[src/rtl/rf_write_scheduler.sv]
// Register-file write-port owner: zeroing sweep of x1..x31 after reset, then round-robin write-back arbitration.
// Latency: gnt is combinational; the granted write appears on the registered write port one cycle later.
// Backpressure: requesters that lose arbitration see gnt=0 and keep req/rd/data stable until granted.
module rf_write_scheduler #(
    parameter int NREQ = 3,
    parameter int DW   = 32,
    parameter int AW   = 5
) (
    input  logic                 clk,
    input  logic                 reset,
    input  logic [NREQ-1:0]      req,
    input  logic [NREQ*AW-1:0]   req_rd,
    input  logic [NREQ*DW-1:0]   req_data,
    output logic [NREQ-1:0]      gnt,
    output logic                 RegWrite,
    output logic [AW-1:0]        Rd,
    output logic [DW-1:0]        Write_data,
    output logic                 init_done
);

    localparam int PW = (NREQ > 1) ? $clog2(NREQ) : 1;

    typedef enum logic {INIT, RUN} state_t;

    state_t          state_q, state_d;
    logic [AW-1:0]   sweep_cnt_q, sweep_cnt_d;
    logic [PW-1:0]   rr_ptr_q, rr_ptr_d;
    logic            regwrite_q, regwrite_d;
    logic [AW-1:0]   rd_q, rd_d;
    logic [DW-1:0]   wdata_q, wdata_d;
    logic            init_done_q, init_done_d;

    logic            found;
    logic            gnt_vld;
    logic [AW-1:0]   sel_rd;
    logic [DW-1:0]   sel_data;
    logic [PW-1:0]   sel_nxt;

    // Round-robin grant: first requester at or above rr_ptr, else first one below it.
    always_comb begin
        gnt   = '0;
        found = 1'b0;
        if (!reset && state_q == RUN) begin
            for (int i = 0; i < NREQ; i++) begin
                if (!found && req[i] && (i >= int'(rr_ptr_q))) begin
                    gnt[i] = 1'b1;
                    found  = 1'b1;
                end
            end
            for (int i = 0; i < NREQ; i++) begin
                if (!found && req[i] && (i < int'(rr_ptr_q))) begin
                    gnt[i] = 1'b1;
                    found  = 1'b1;
                end
            end
        end
    end

    // Mux the granted requester's destination, data and the pointer that follows it.
    always_comb begin
        gnt_vld  = |gnt;
        sel_rd   = '0;
        sel_data = '0;
        sel_nxt  = '0;
        for (int i = 0; i < NREQ; i++) begin
            if (gnt[i]) begin
                sel_rd   = req_rd[i*AW +: AW];
                sel_data = req_data[i*DW +: DW];
                sel_nxt  = (i == NREQ - 1) ? '0 : PW'(i + 1);
            end
        end
    end

    // Next-state: sweep one register per cycle in INIT, forward granted write-backs in RUN.
    always_comb begin
        state_d     = state_q;
        sweep_cnt_d = sweep_cnt_q;
        rr_ptr_d    = rr_ptr_q;
        regwrite_d  = 1'b0;
        rd_d        = rd_q;
        wdata_d     = wdata_q;
        init_done_d = init_done_q;
        case (state_q)
            INIT: begin
                regwrite_d  = 1'b1;
                rd_d        = sweep_cnt_q;
                wdata_d     = '0;
                sweep_cnt_d = sweep_cnt_q + AW'(1);
                if (&sweep_cnt_q) begin
                    state_d     = RUN;
                    init_done_d = 1'b1;
                end
            end
            RUN: begin
                if (gnt_vld) begin
                    // x0 writes are consumed but never reach the register file.
                    regwrite_d = |sel_rd;
                    rd_d       = sel_rd;
                    wdata_d    = sel_data;
                    rr_ptr_d   = sel_nxt;
                end
            end
            default: state_d = INIT;
        endcase
    end

    // State and write-port registers with synchronous reset.
    always_ff @(posedge clk) begin
        if (reset) begin
            state_q     <= INIT;
            sweep_cnt_q <= AW'(1);
            rr_ptr_q    <= '0;
            regwrite_q  <= 1'b0;
            rd_q        <= '0;
            wdata_q     <= '0;
            init_done_q <= 1'b0;
        end else begin
            state_q     <= state_d;
            sweep_cnt_q <= sweep_cnt_d;
            rr_ptr_q    <= rr_ptr_d;
            regwrite_q  <= regwrite_d;
            rd_q        <= rd_d;
            wdata_q     <= wdata_d;
            init_done_q <= init_done_d;
        end
    end

    assign RegWrite   = regwrite_q;
    assign Rd         = rd_q;
    assign Write_data = wdata_q;
    assign init_done  = init_done_q;

endmodule
[config.mk]
export PLATFORM = ihp-sg13g2
export DESIGN_NAME = rf_write_scheduler
export DESIGN_NICKNAME = d
export VERILOG_FILES = /design/src/rtl/rf_write_scheduler.sv
export SDC_FILE = /design/constraint.sdc
export NUM_CORES = 1
export LEC_CHECK = 0
export ABC_CLOCK_PERIOD_IN_PS = 1650
export BUFFER_PORTS_ARGS = -buffer_cell sg13g2_buf_1
export CORE_ASPECT_RATIO = 0.75
export CORE_MARGIN = 22
export CORE_UTILIZATION = 51
export DETAILED_ROUTE_END_ITERATION = 10
export HOLD_SLACK_MARGIN = 0.05
export PLACE_DENSITY = 0.84
export SLEW_MARGIN = 20
export SYNTH_ARGS = -nofsm -noshare
export SYNTH_HDL_FRONTEND = slang
export SYNTH_SLANG_ARGS = --single-unit
[constraint.sdc]
create_clock -name clk -period 1.65 [get_ports clk]
set_input_delay 0.165 -clock clk [delete_from_list [all_inputs] [get_ports clk]]
set_output_delay 0.165 -clock clk [all_outputs]
set_load 0.01 [all_outputs]
==> impl_metrics.ini, run 1 <==
[clock_tree]
cts_made_buffers = 9
cts_max_level = 3
cts_hold_buf = 0
post-cts-setup-buffer-count = 0
clk_pin_slew_worst_paths_ns = 0.05
clk_latency_ns = 0.23
tritoncts = built
cts_sinks = 47
cts_resized = 0
clock-root-buffer = buf_4
clk_path_buf_depth = 2

[critical_path]
start_kind = flop
reg2reg_depth = 8
crit_required_ns = 1.48
crit_chain = and2_1 -> a221oi_1 -> buf_1 -> buf_2 -> buf_1 -> buf_1
max_stage_delay_ns = 0.23
cp_max_fo = 8
path_common_cell = buf_1
r2r_slack_ns = 0.18
worst-setup-path-type = flop to output pin
critical-path-slowest-cell = dfrbpq_1
worstSetupEndpointType = output pin
reg2reg_to = Write_data[14]$_SDFFE_PP0P_
cp.arrival_ns = 1.38
rr_startpoint = rr_ptr_q[1]$_SDFFE_PP0P_

[sta]
slew_headroom_pct = 88.2
maxSlewViolCount = 0
clock_skew_ns = 0.00796
setup_tns_ns = 0
setup_viol = 0
rsz0062_at_grt = no
hold_violations = 0
final.period_utilization_pct = 93.8
timing.fmax_mhz = 646
drv_fanout = 0
worstMarginPinSlew_ns = 0.296
fin_crit_ns = 1.55

[floorplanning]
num_rows = 22
die-area_um2 = 20600
taps = 0
start_util_pct = 52.8
die_h_um = 130
io_pins = 158
chipWidth_um = 159
core-area_um2 = 9500

[pwr]
power.density_nw_per_um2 = 328
peakVddDrop_v = 0.00422
p_leak_nw = 213

[drt]
wl_um = 12800
dr_total_vias = 2601
drt_iter0_markers = 129
routed_via_density = 5.20
drt-pass1-iter-count = 4
final_antenna_net_count = 0
drc = 0
post_drt_wl_per_cell_um = 25.6

[logic_synthesis]
synth-compound-area-share_pct = 23.1
ys.flop_type = dfrbpq_1
synth_top_area_share_pct = 45.9
synth_area_um2 = 5020
synth_warnings = 1
synth_xor_area_share_pct = 1.16
ys_ff_latch = 47
ys_types = 30
netlist.top_cell.by_area = dfrbpq_1
yosys.cell_count.top_type = dfrbpq_1
yosys-mux-area-fraction_pct = 0
synth_comb_area_leader = compound AO/OA/AOI/OAI gates
synthTopCellsByCount = dfrbpq_1 (47), and2_1 (37), a221oi_1 (35), a21oi_2 (32), nand2_2 (30)
yosysSeqAreaShare_pct = 45.9
synthSimpleGateAreaFrac_pct = 20.7
synth_area_leaders = dfrbpq_1 (46%), a221oi_1 (10%), a21oi_2 (9.3%)
synth_cells = 273
synth.avg_cell_area_um2 = 18.4

[flow_run]
cap_viol_max_count = 0

[finish]
fin_area_um2 = 6500
num_antenna_cells = 0
area_growth_pct = 29.5
finalNetCount = 617
drive_gt1_share_pct = 16.2

[placement]
placed_area_um2 = 6350
finalWeightedCongestion = 0.623
post-dp-hpwl_um = 11200
port_buffers = 157

[hold_path]
whs_endpoint = Write_data[28]$_SDFFE_PP0P_
min-delay-start = reset
min_path_cells = 2
hp-class = input pin to flop

[global_route]
grt_start_max_net_pins = 9
overflow = 0
grt_pass1_vias = 2928
antenna_found_initial = 0
globalRouteTotalUtil_pct = 8.50
grt_pass1_wl_um = 19900

[outcome]
outcome = completed
-- metrics by stage --
stage / setup WS [ns] / total power, mW / hold slack [ns] / util (%) / cells
after floorplan: 0.563 / 1.63 / 0.287 / - / 319
after global placement: 0.183 / 1.70 / 0.275 / 66.8 / 490
after detailed placement: 0.106 / 1.71 / 0.284 / 66.8 / 490
after CTS: 0.0430 / 2.14 / 0.108 / 68.3 / 500
after global routing: 0.0193 / 2.19 / 0.121 / 68.4 / 500
final: 0.101 / 2.13 / 0.118 / 68.4 / 500
-- registers in the layout (all words and copies together) (netlist names) --
register	count
Rd	5
RegWrite	1
Write_data	32
init_done	1
rr_ptr_q	2
state_q	1
sweep_cnt_q	5
-- metal layers --
| metal | routed length, µm | GRT usage, % | up-vias |
|---|---|---|---|
| Metal5 | 0 | 0 | - |
| Metal4 | 198 | 0.0655 | 0 |
| Metal3 | 5880 | 13.8 | 35 |
| Metal2 | 6700 | 20.9 | 1140 |
| Metal1 | - | - | 1426 |
-- cells in the final DEF, fill, tap and decap left out, drive strengths merged, types with 2 or more instances in the layout --
| cell | netlist | layout |
|---|---|---|
| xor2 | 3 | 3 |
| buf | 22 | 202 |
| a22oi | 4 | 4 |
| or2 | 2 | 2 |
| nand3 | 2 | 2 |
| a21oi | 47 | 47 |
| inv | 4 | 5 |
| nand2 | 44 | 44 |
| and2 | 37 | 37 |
| nor2 | 10 | 10 |
| a221oi | 35 | 35 |
| tiehi | 1 | 47 |
| nor2b | 3 | 3 |
| and3 | 2 | 2 |
| dfrbpq | 47 | 47 |
| and4 | 3 | 3 |
-- area by class of cell --
cell class	count	area [µm²]
tie	47	341
multi-input combinational	199	2260
sequential	47	2300
timing repair buffer	193	1440
clock buffer	9	131
inverter	4	21.8
fill	505	3000
clock inverter	1	5.44
-- kinds of logic after synthesis --
| kind of cell | after synthesis |
|---|---|
| AO/OA/AOI/OAI | 87 |
| XOR/XNOR | 4 |
| buffers and inverters | 26 |
| flip-flops | 47 |
| other | 1 |
| AND/OR/NAND/NOR | 108 |
-- worst max-delay path by stage --
| stage | start | endpoint | cells after the start |
|---|---|---|---|
| after CTS | rr_ptr_q[1]$_SDFFE_PP0P_ | gnt[0] | 6 |
| after global routing | rr_ptr_q[1]$_SDFFE_PP0P_ | gnt[0] | 6 |
| after floorplan | rr_ptr_q[1]$_SDFFE_PP0P_ | Write_data[10]$_SDFFE_PP0P_ | 8 |
| final | rr_ptr_q[1]$_SDFFE_PP0P_ | gnt[0] | 6 |
| after detailed placement | req[1] | Write_data[14]$_SDFFE_PP0P_ | 9 |
| after global placement | req[1] | Write_data[11]$_SDFFE_PP0P_ | 9 |
-- worst max-delay path, delay by kind of cell, from the launching register on --
family                 cells  cell delay [ns]
buffers and inverters      4             0.61
flip-flops                 1             0.23
AND/OR/NAND/NOR            1             0.11
AO/OA/AOI/OAI              1             0.21
-- where the power goes --
group          total (mW)  internal [mW]  switching [mW]
Sequential           1.56           1.55         0.00978
Combinational       0.125         0.0592          0.0653
Clock               0.438          0.202           0.236
Total                2.13           1.82           0.311
Note: power is estimated with default switching activity, not from simulation.
==> run 2, diff against run 1 <==
Settings changed: REMOVE_ABC_BUFFERS from default to 1.
==> run 2 against run 1 <==
Effect of this change: cell count increased by 0.20%; largest power group unchanged; critical endpoint is now gnt[2]; critical path type unchanged; largest cell class unchanged; global-route usage increased by 0.37 points; clock power is 2% higher.
==> impl_metrics.ini, run 2 (synthesis gave the netlist of run 1 again) <==
[sta]
final.period_utilization_pct = 91.9
rsz0062_at_grt = no
fin_crit_ns = 1.52
setup_viol = 0
clock_skew_ns = 0.00367
maxSlewViolCount = 0
setup_ws_ns = 0.133
worstMarginPinSlew_ns = 0.291
drv_fanout = 0
slew_headroom_pct = 88.4
hold_violations = 0
timing.fmax_mhz = 659

[clock_tree]
clk_latency_ns = 0.23
cts_hold_buf = 0
cts_sinks = 47
clk_pin_slew_worst_paths_ns = 0.04
cts_max_level = 3
clk_path_buf_depth = 2
cts_made_buffers = 9
tritoncts = built
post-cts-setup-buffer-count = 0
cts_resized = 0
clock-root-buffer = buf_4

[global_route]
globalRouteTotalUtil_pct = 8.87
overflow = 0
grt_start_max_net_pins = 9
grt_pass1_vias = 2947
antenna_found_initial = 0
grt_pass1_wl_um = 20700

[critical_path]
cp_max_fo = 8
cp.arrival_ns = 1.35
crit_required_ns = 1.48
reg2reg_depth = 8
rr_startpoint = state_q$_SDFF_PP0_
path_common_cell = buf_1
crit_chain = nor2b_1 -> nand2_1 -> a21oi_2 -> buf_1 -> buf_2 -> buf_1 -> buf_1
critical-path-slowest-cell = dfrbpq_1
worstSetupEndpointType = output pin
r2r_slack_ns = 0.20
worst-setup-path-type = flop to output pin
start_kind = flop
max_stage_delay_ns = 0.23
reg2reg_to = Write_data[13]$_SDFFE_PP0P_

[finish]
drive_gt1_share_pct = 16.0
fill_cells = 484
num_antenna_cells = 0
largest_register_ffs = 32
finalNetCount = 618
layout_commonest_cell = buf_1
area_growth_pct = 29.3
final_cell_mix = buf_1 (187), dfrbpq_1 (47), tiehi (47), and2_1 (37), a221oi_1 (35)

[drt]
wl_um = 13400
dr_total_vias = 2637
drt-pass1-iter-count = 4
routed_via_density = 5.26
drc = 0
post_drt_wl_per_cell_um = 26.8
drt_iter0_markers = 134
final_antenna_net_count = 0

[hold_path]
min-delay-start = req_data[79]
min_path_cells = 3
whs_endpoint = Write_data[15]$_SDFFE_PP0P_
hp-class = input pin to flop

[placement]
port_buffers = 157
dpl_worst_slack_ns = 0.158
finalWeightedCongestion = 0.620
post-dp-hpwl_um = 11700

[floorplanning]
core-area_um2 = 9500
die_h_um = 130
num_rows = 22
die-area_um2 = 20600
chipWidth_um = 159
taps = 0
io_pins = 158
start_util_pct = 52.8

[pwr]
comb_power_share_pct = 6.0
power.density_nw_per_um2 = 330
peakVddDrop_v = 0.0103
swShare_pct = 15.1
p_leak_nw = 217
power.total_mw = 2.14
pwr-share-clk_pct = 20.9
switchingPower_mw = 0.323
sequentialPowerShare_pct = 73.1
p_int_mw = 1.82

[outcome]
outcome = completed

[flow_run]
cap_viol_max_count = 0
run 2: worst max path at each step:
stage,slack [ns],end,cells after the start,start
2_1_floorplan,-1.14,Rd[0]$_SDFFE_PP0P_,5,rr_ptr_q[1]$_SDFFE_PP0P_
3_3_place_gp,0.25,Write_data[18]$_SDFFE_PP0P_,9,reset
3_5_place_dp,0.16,Write_data[6]$_SDFFE_PP0P_,9,req[1]
4_1_cts,0.08,gnt[2],7,state_q$_SDFF_PP0_
5_1_grt,0.04,gnt[2],7,state_q$_SDFF_PP0_
6_report,0.13,gnt[2],7,state_q$_SDFF_PP0_
run 2: per-stage QoR:
stage / setup TNS (ns) / util [%] / hold slack, ns / instance area [µm²] / std cells
floorplan: -40.48 / - / 0.215 / 4920 / 297
global placement: 0 / 66.8 / 0.275 / 6350 / 491
detailed placement: 0 / 66.8 / 0.287 / 6350 / 491
CTS: 0 / 68.3 / 0.159 / 6480 / 501
global route: 0 / 68.3 / 0.146 / 6490 / 501
finish: 0 / 68.3 / 0.169 / 6490 / 501
run 2: worst max-delay path: cells and delay by family, from the launching register on:
| kind | cells | cell delay, ns |
|---|---|---|
| simple gates | 2 | 0.24 |
| buf+inv | 4 | 0.56 |
| compound gates | 1 | 0.09 |
| flops | 1 | 0.23 |
run 2: power by group through the flow:
stage          registers (mW)  logic, mW  clock network (mW)
2_1_floorplan            1.58     0.0327                   0
3_3_place_gp             1.58      0.122                   0
3_5_place_dp             1.59      0.125                   0
4_1_cts                  1.56      0.126               0.458
5_1_grt                  1.56      0.142               0.495
6_report                 1.56      0.127               0.448
run 2: cell type report:
| cell class | count | area, µm² | share of cell area (%) |
|---|---|---|---|
| Clock buffer | 9 | 131 | 2.01 |
| Clock inverter | 1 | 5.44 | 0.0839 |
| Inverter | 4 | 21.8 | 0.336 |
| Multi-Input combinational cell | 199 | 2260 | 34.8 |
| Sequential cell | 47 | 2300 | 35.5 |
| Tie cell | 47 | 341 | 5.26 |
| Timing Repair Buffer | 194 | 1430 | 22.0 |
run 2: per-layer routing:
layer / wire [µm] / track usage [%]
Metal5: 7 / 0
Metal4: 238 / 0.306
Metal3: 6640 / 15.6
Metal2: 6540 / 20.1
==> run 3, diff against run 2 <==
Settings changed: MAX_ROUTING_LAYER from default to Metal4, RECOVER_POWER from default to 100.
==> run 3 against run 2 <==
Effect of this change: clock power decreased by 0.9%; count of clock-buffer cells in the layout unchanged; total power decreased by 0.18%; largest power group unchanged; wire length increased by 0.10%; hold slack got worse by 0.00052 ns; sequential cell count unchanged; critical path depth unchanged; core utilization decreased by 1.1 points; setup slack improved by 0.017 ns; maximum frequency increased by 1.1%.
==> impl_metrics.ini, run 3 (synthesis gave the netlist of run 1 again) <==
[drt]
routed_via_density = 5.29
wl_um = 13400
final_antenna_net_count = 0
dr_total_vias = 2649
post_drt_wl_per_cell_um = 26.8
drt-pass1-iter-count = 4
drt_iter0_markers = 160
drc = 0

[floorplanning]
core-area_um2 = 9500
taps = 0
die_h_um = 130
die-area_um2 = 20600
io_pins = 158
start_util_pct = 52.8
chipWidth_um = 159
num_rows = 22

[global_route]
overflow = 0
grtUsagemetal3_pct = 15.5
gr-max-usage-layer = Metal2
grtUsagemetal4_pct = 0.306
globalRouteTotalUtil_pct = 12.3
antenna_found_initial = 0
grt_pass1_vias = 2985
grt_pass1_wl_um = 20700
grt_start_max_net_pins = 9
metal2_usage_pct = 20.1

[critical_path]
rr_startpoint = rr_ptr_q[1]$_SDFFE_PP0P_
start_kind = flop
reg2reg_depth = 8
cp.arrival_ns = 1.33
crit_required_ns = 1.48
worst-setup-path-type = flop to output pin
reg2reg_to = Write_data[26]$_SDFFE_PP0P_
cp_max_fo = 8
worstSetupEndpointType = output pin
r2r_slack_ns = 0.16

[pwr]
p_leak_nw = 219
power.total_mw = 2.14
power.density_nw_per_um2 = 334
peakVddDrop_v = 0.00942

[finish]
final_cell_mix = buf_1 (190), dfrbpq_1 (47), tiehi (47), and2_1 (37), a221oi_1 (35)
fill_cells = 498
num_antenna_cells = 0
area_growth_pct = 27.3
layout_commonest_cell = buf_1
largest_register_ffs = 32
drive_gt1_share_pct = 11.0
finalNetCount = 618

[clock_tree]
tritoncts = built
clk_path_buf_depth = 2
cts_max_level = 3
cts_hold_buf = 0
cts_resized = 0
clk_latency_ns = 0.23
cts_made_buffers = 9
clk_pin_slew_worst_paths_ns = 0.04
cts_sinks = 47
clock-root-buffer = buf_4
post-cts-setup-buffer-count = 0

[hold_path]
hp-class = input pin to flop
min-delay-start = req_data[79]
min_path_cells = 3
whs_endpoint = Write_data[15]$_SDFFE_PP0P_

[sta]
fin_crit_ns = 1.50
setup_tns_ns = 0
rsz0062_at_grt = no
clock_skew_ns = 0.00348
final.period_utilization_pct = 90.9
timing.fmax_mhz = 667
setup_viol = 0
maxSlewViolCount = 0
slew_headroom_pct = 88.4
worstMarginPinSlew_ns = 0.291
hold_violations = 0
drv_fanout = 0
holdWs_ns = 0.168

[placement]
port_buffers = 157
finalWeightedCongestion = 0.780
post-dp-hpwl_um = 11700

[outcome]
outcome = completed

[flow_run]
cap_viol_max_count = 0
-- run 3: cell types whose count changed in the layout (fill, tap and decap cells not counted) --
cell,previous run,this run
nand2_1,14,34
nand2_2,30,10
buf_1,187,190
buf_2,6,4
a21oi_1,15,16
a21oi_2,32,31
buf_4,10,9
nor4_1,0,1
nor4_2,1,0
-- run 3: how the worst max path moves through the flow --
stage,start,to,slack (ns),cells past startpoint
CTS,state_q$_SDFF_PP0_,gnt[2],0.08,7
floorplan,rr_ptr_q[1]$_SDFFE_PP0P_,Rd[0]$_SDFFE_PP0P_,-1.14,5
global placement,reset,Write_data[18]$_SDFFE_PP0P_,0.25,9
finish,state_q$_SDFF_PP0_,gnt[2],0.15,7
detailed placement,req[1],Write_data[6]$_SDFFE_PP0P_,0.16,9
global route,rr_ptr_q[1]$_SDFFE_PP0P_,gnt[0],0.03,5
-- run 3: where the power goes --
part           total [mW]  internal (mW)  switching (mW)
registers            1.56           1.55          0.0102
logic               0.127         0.0593          0.0671
clock network       0.444          0.202           0.242
total                2.14           1.82           0.319
-- run 3: critical path, stage by stage (launching register included) --
cell	delay (ns)
dfrbpq_1	0.23
nor2b_1	0.15
nand2_1	0.08
a21oi_2	0.08
buf_1	0.18
buf_2	0.17
buf_1	0.11
buf_1	0.10
-- run 3: routing by layer --
layer / vias to the layer above / share of wire, % / wire (µm)
Metal1: 1431 / - / -
Metal2: 1186 / 49 / 6540
Metal3: 32 / 50 / 6680
Metal4: 0 / 1.6 / 220
Metal5: - / 0 / 0
-- run 3: cell type report --
class / instances / area [µm²] / share of cell area (%)
Tie cell: 47 / 341 / 5.34
Clock buffer: 9 / 131 / 2.05
Multi-Input combinational cell: 199 / 2170 / 34.0
Inverter: 4 / 21.8 / 0.341
Timing Repair Buffer: 194 / 1420 / 22.2
Sequential cell: 47 / 2300 / 36.1
Clock inverter: 1 / 5.44 / 0.0852
-- run 3: through the flow --
step	cells	util, %	area (µm²)	setup slack [ns]
after detailed placement	491	66.8	6350	0.158
after global placement	491	66.8	6350	0.249
after global routing	501	67.2	6390	0.0339
final	501	67.2	6390	0.150
after floorplan	297	-	4920	-1.14
after CTS	501	68.3	6480	0.0826
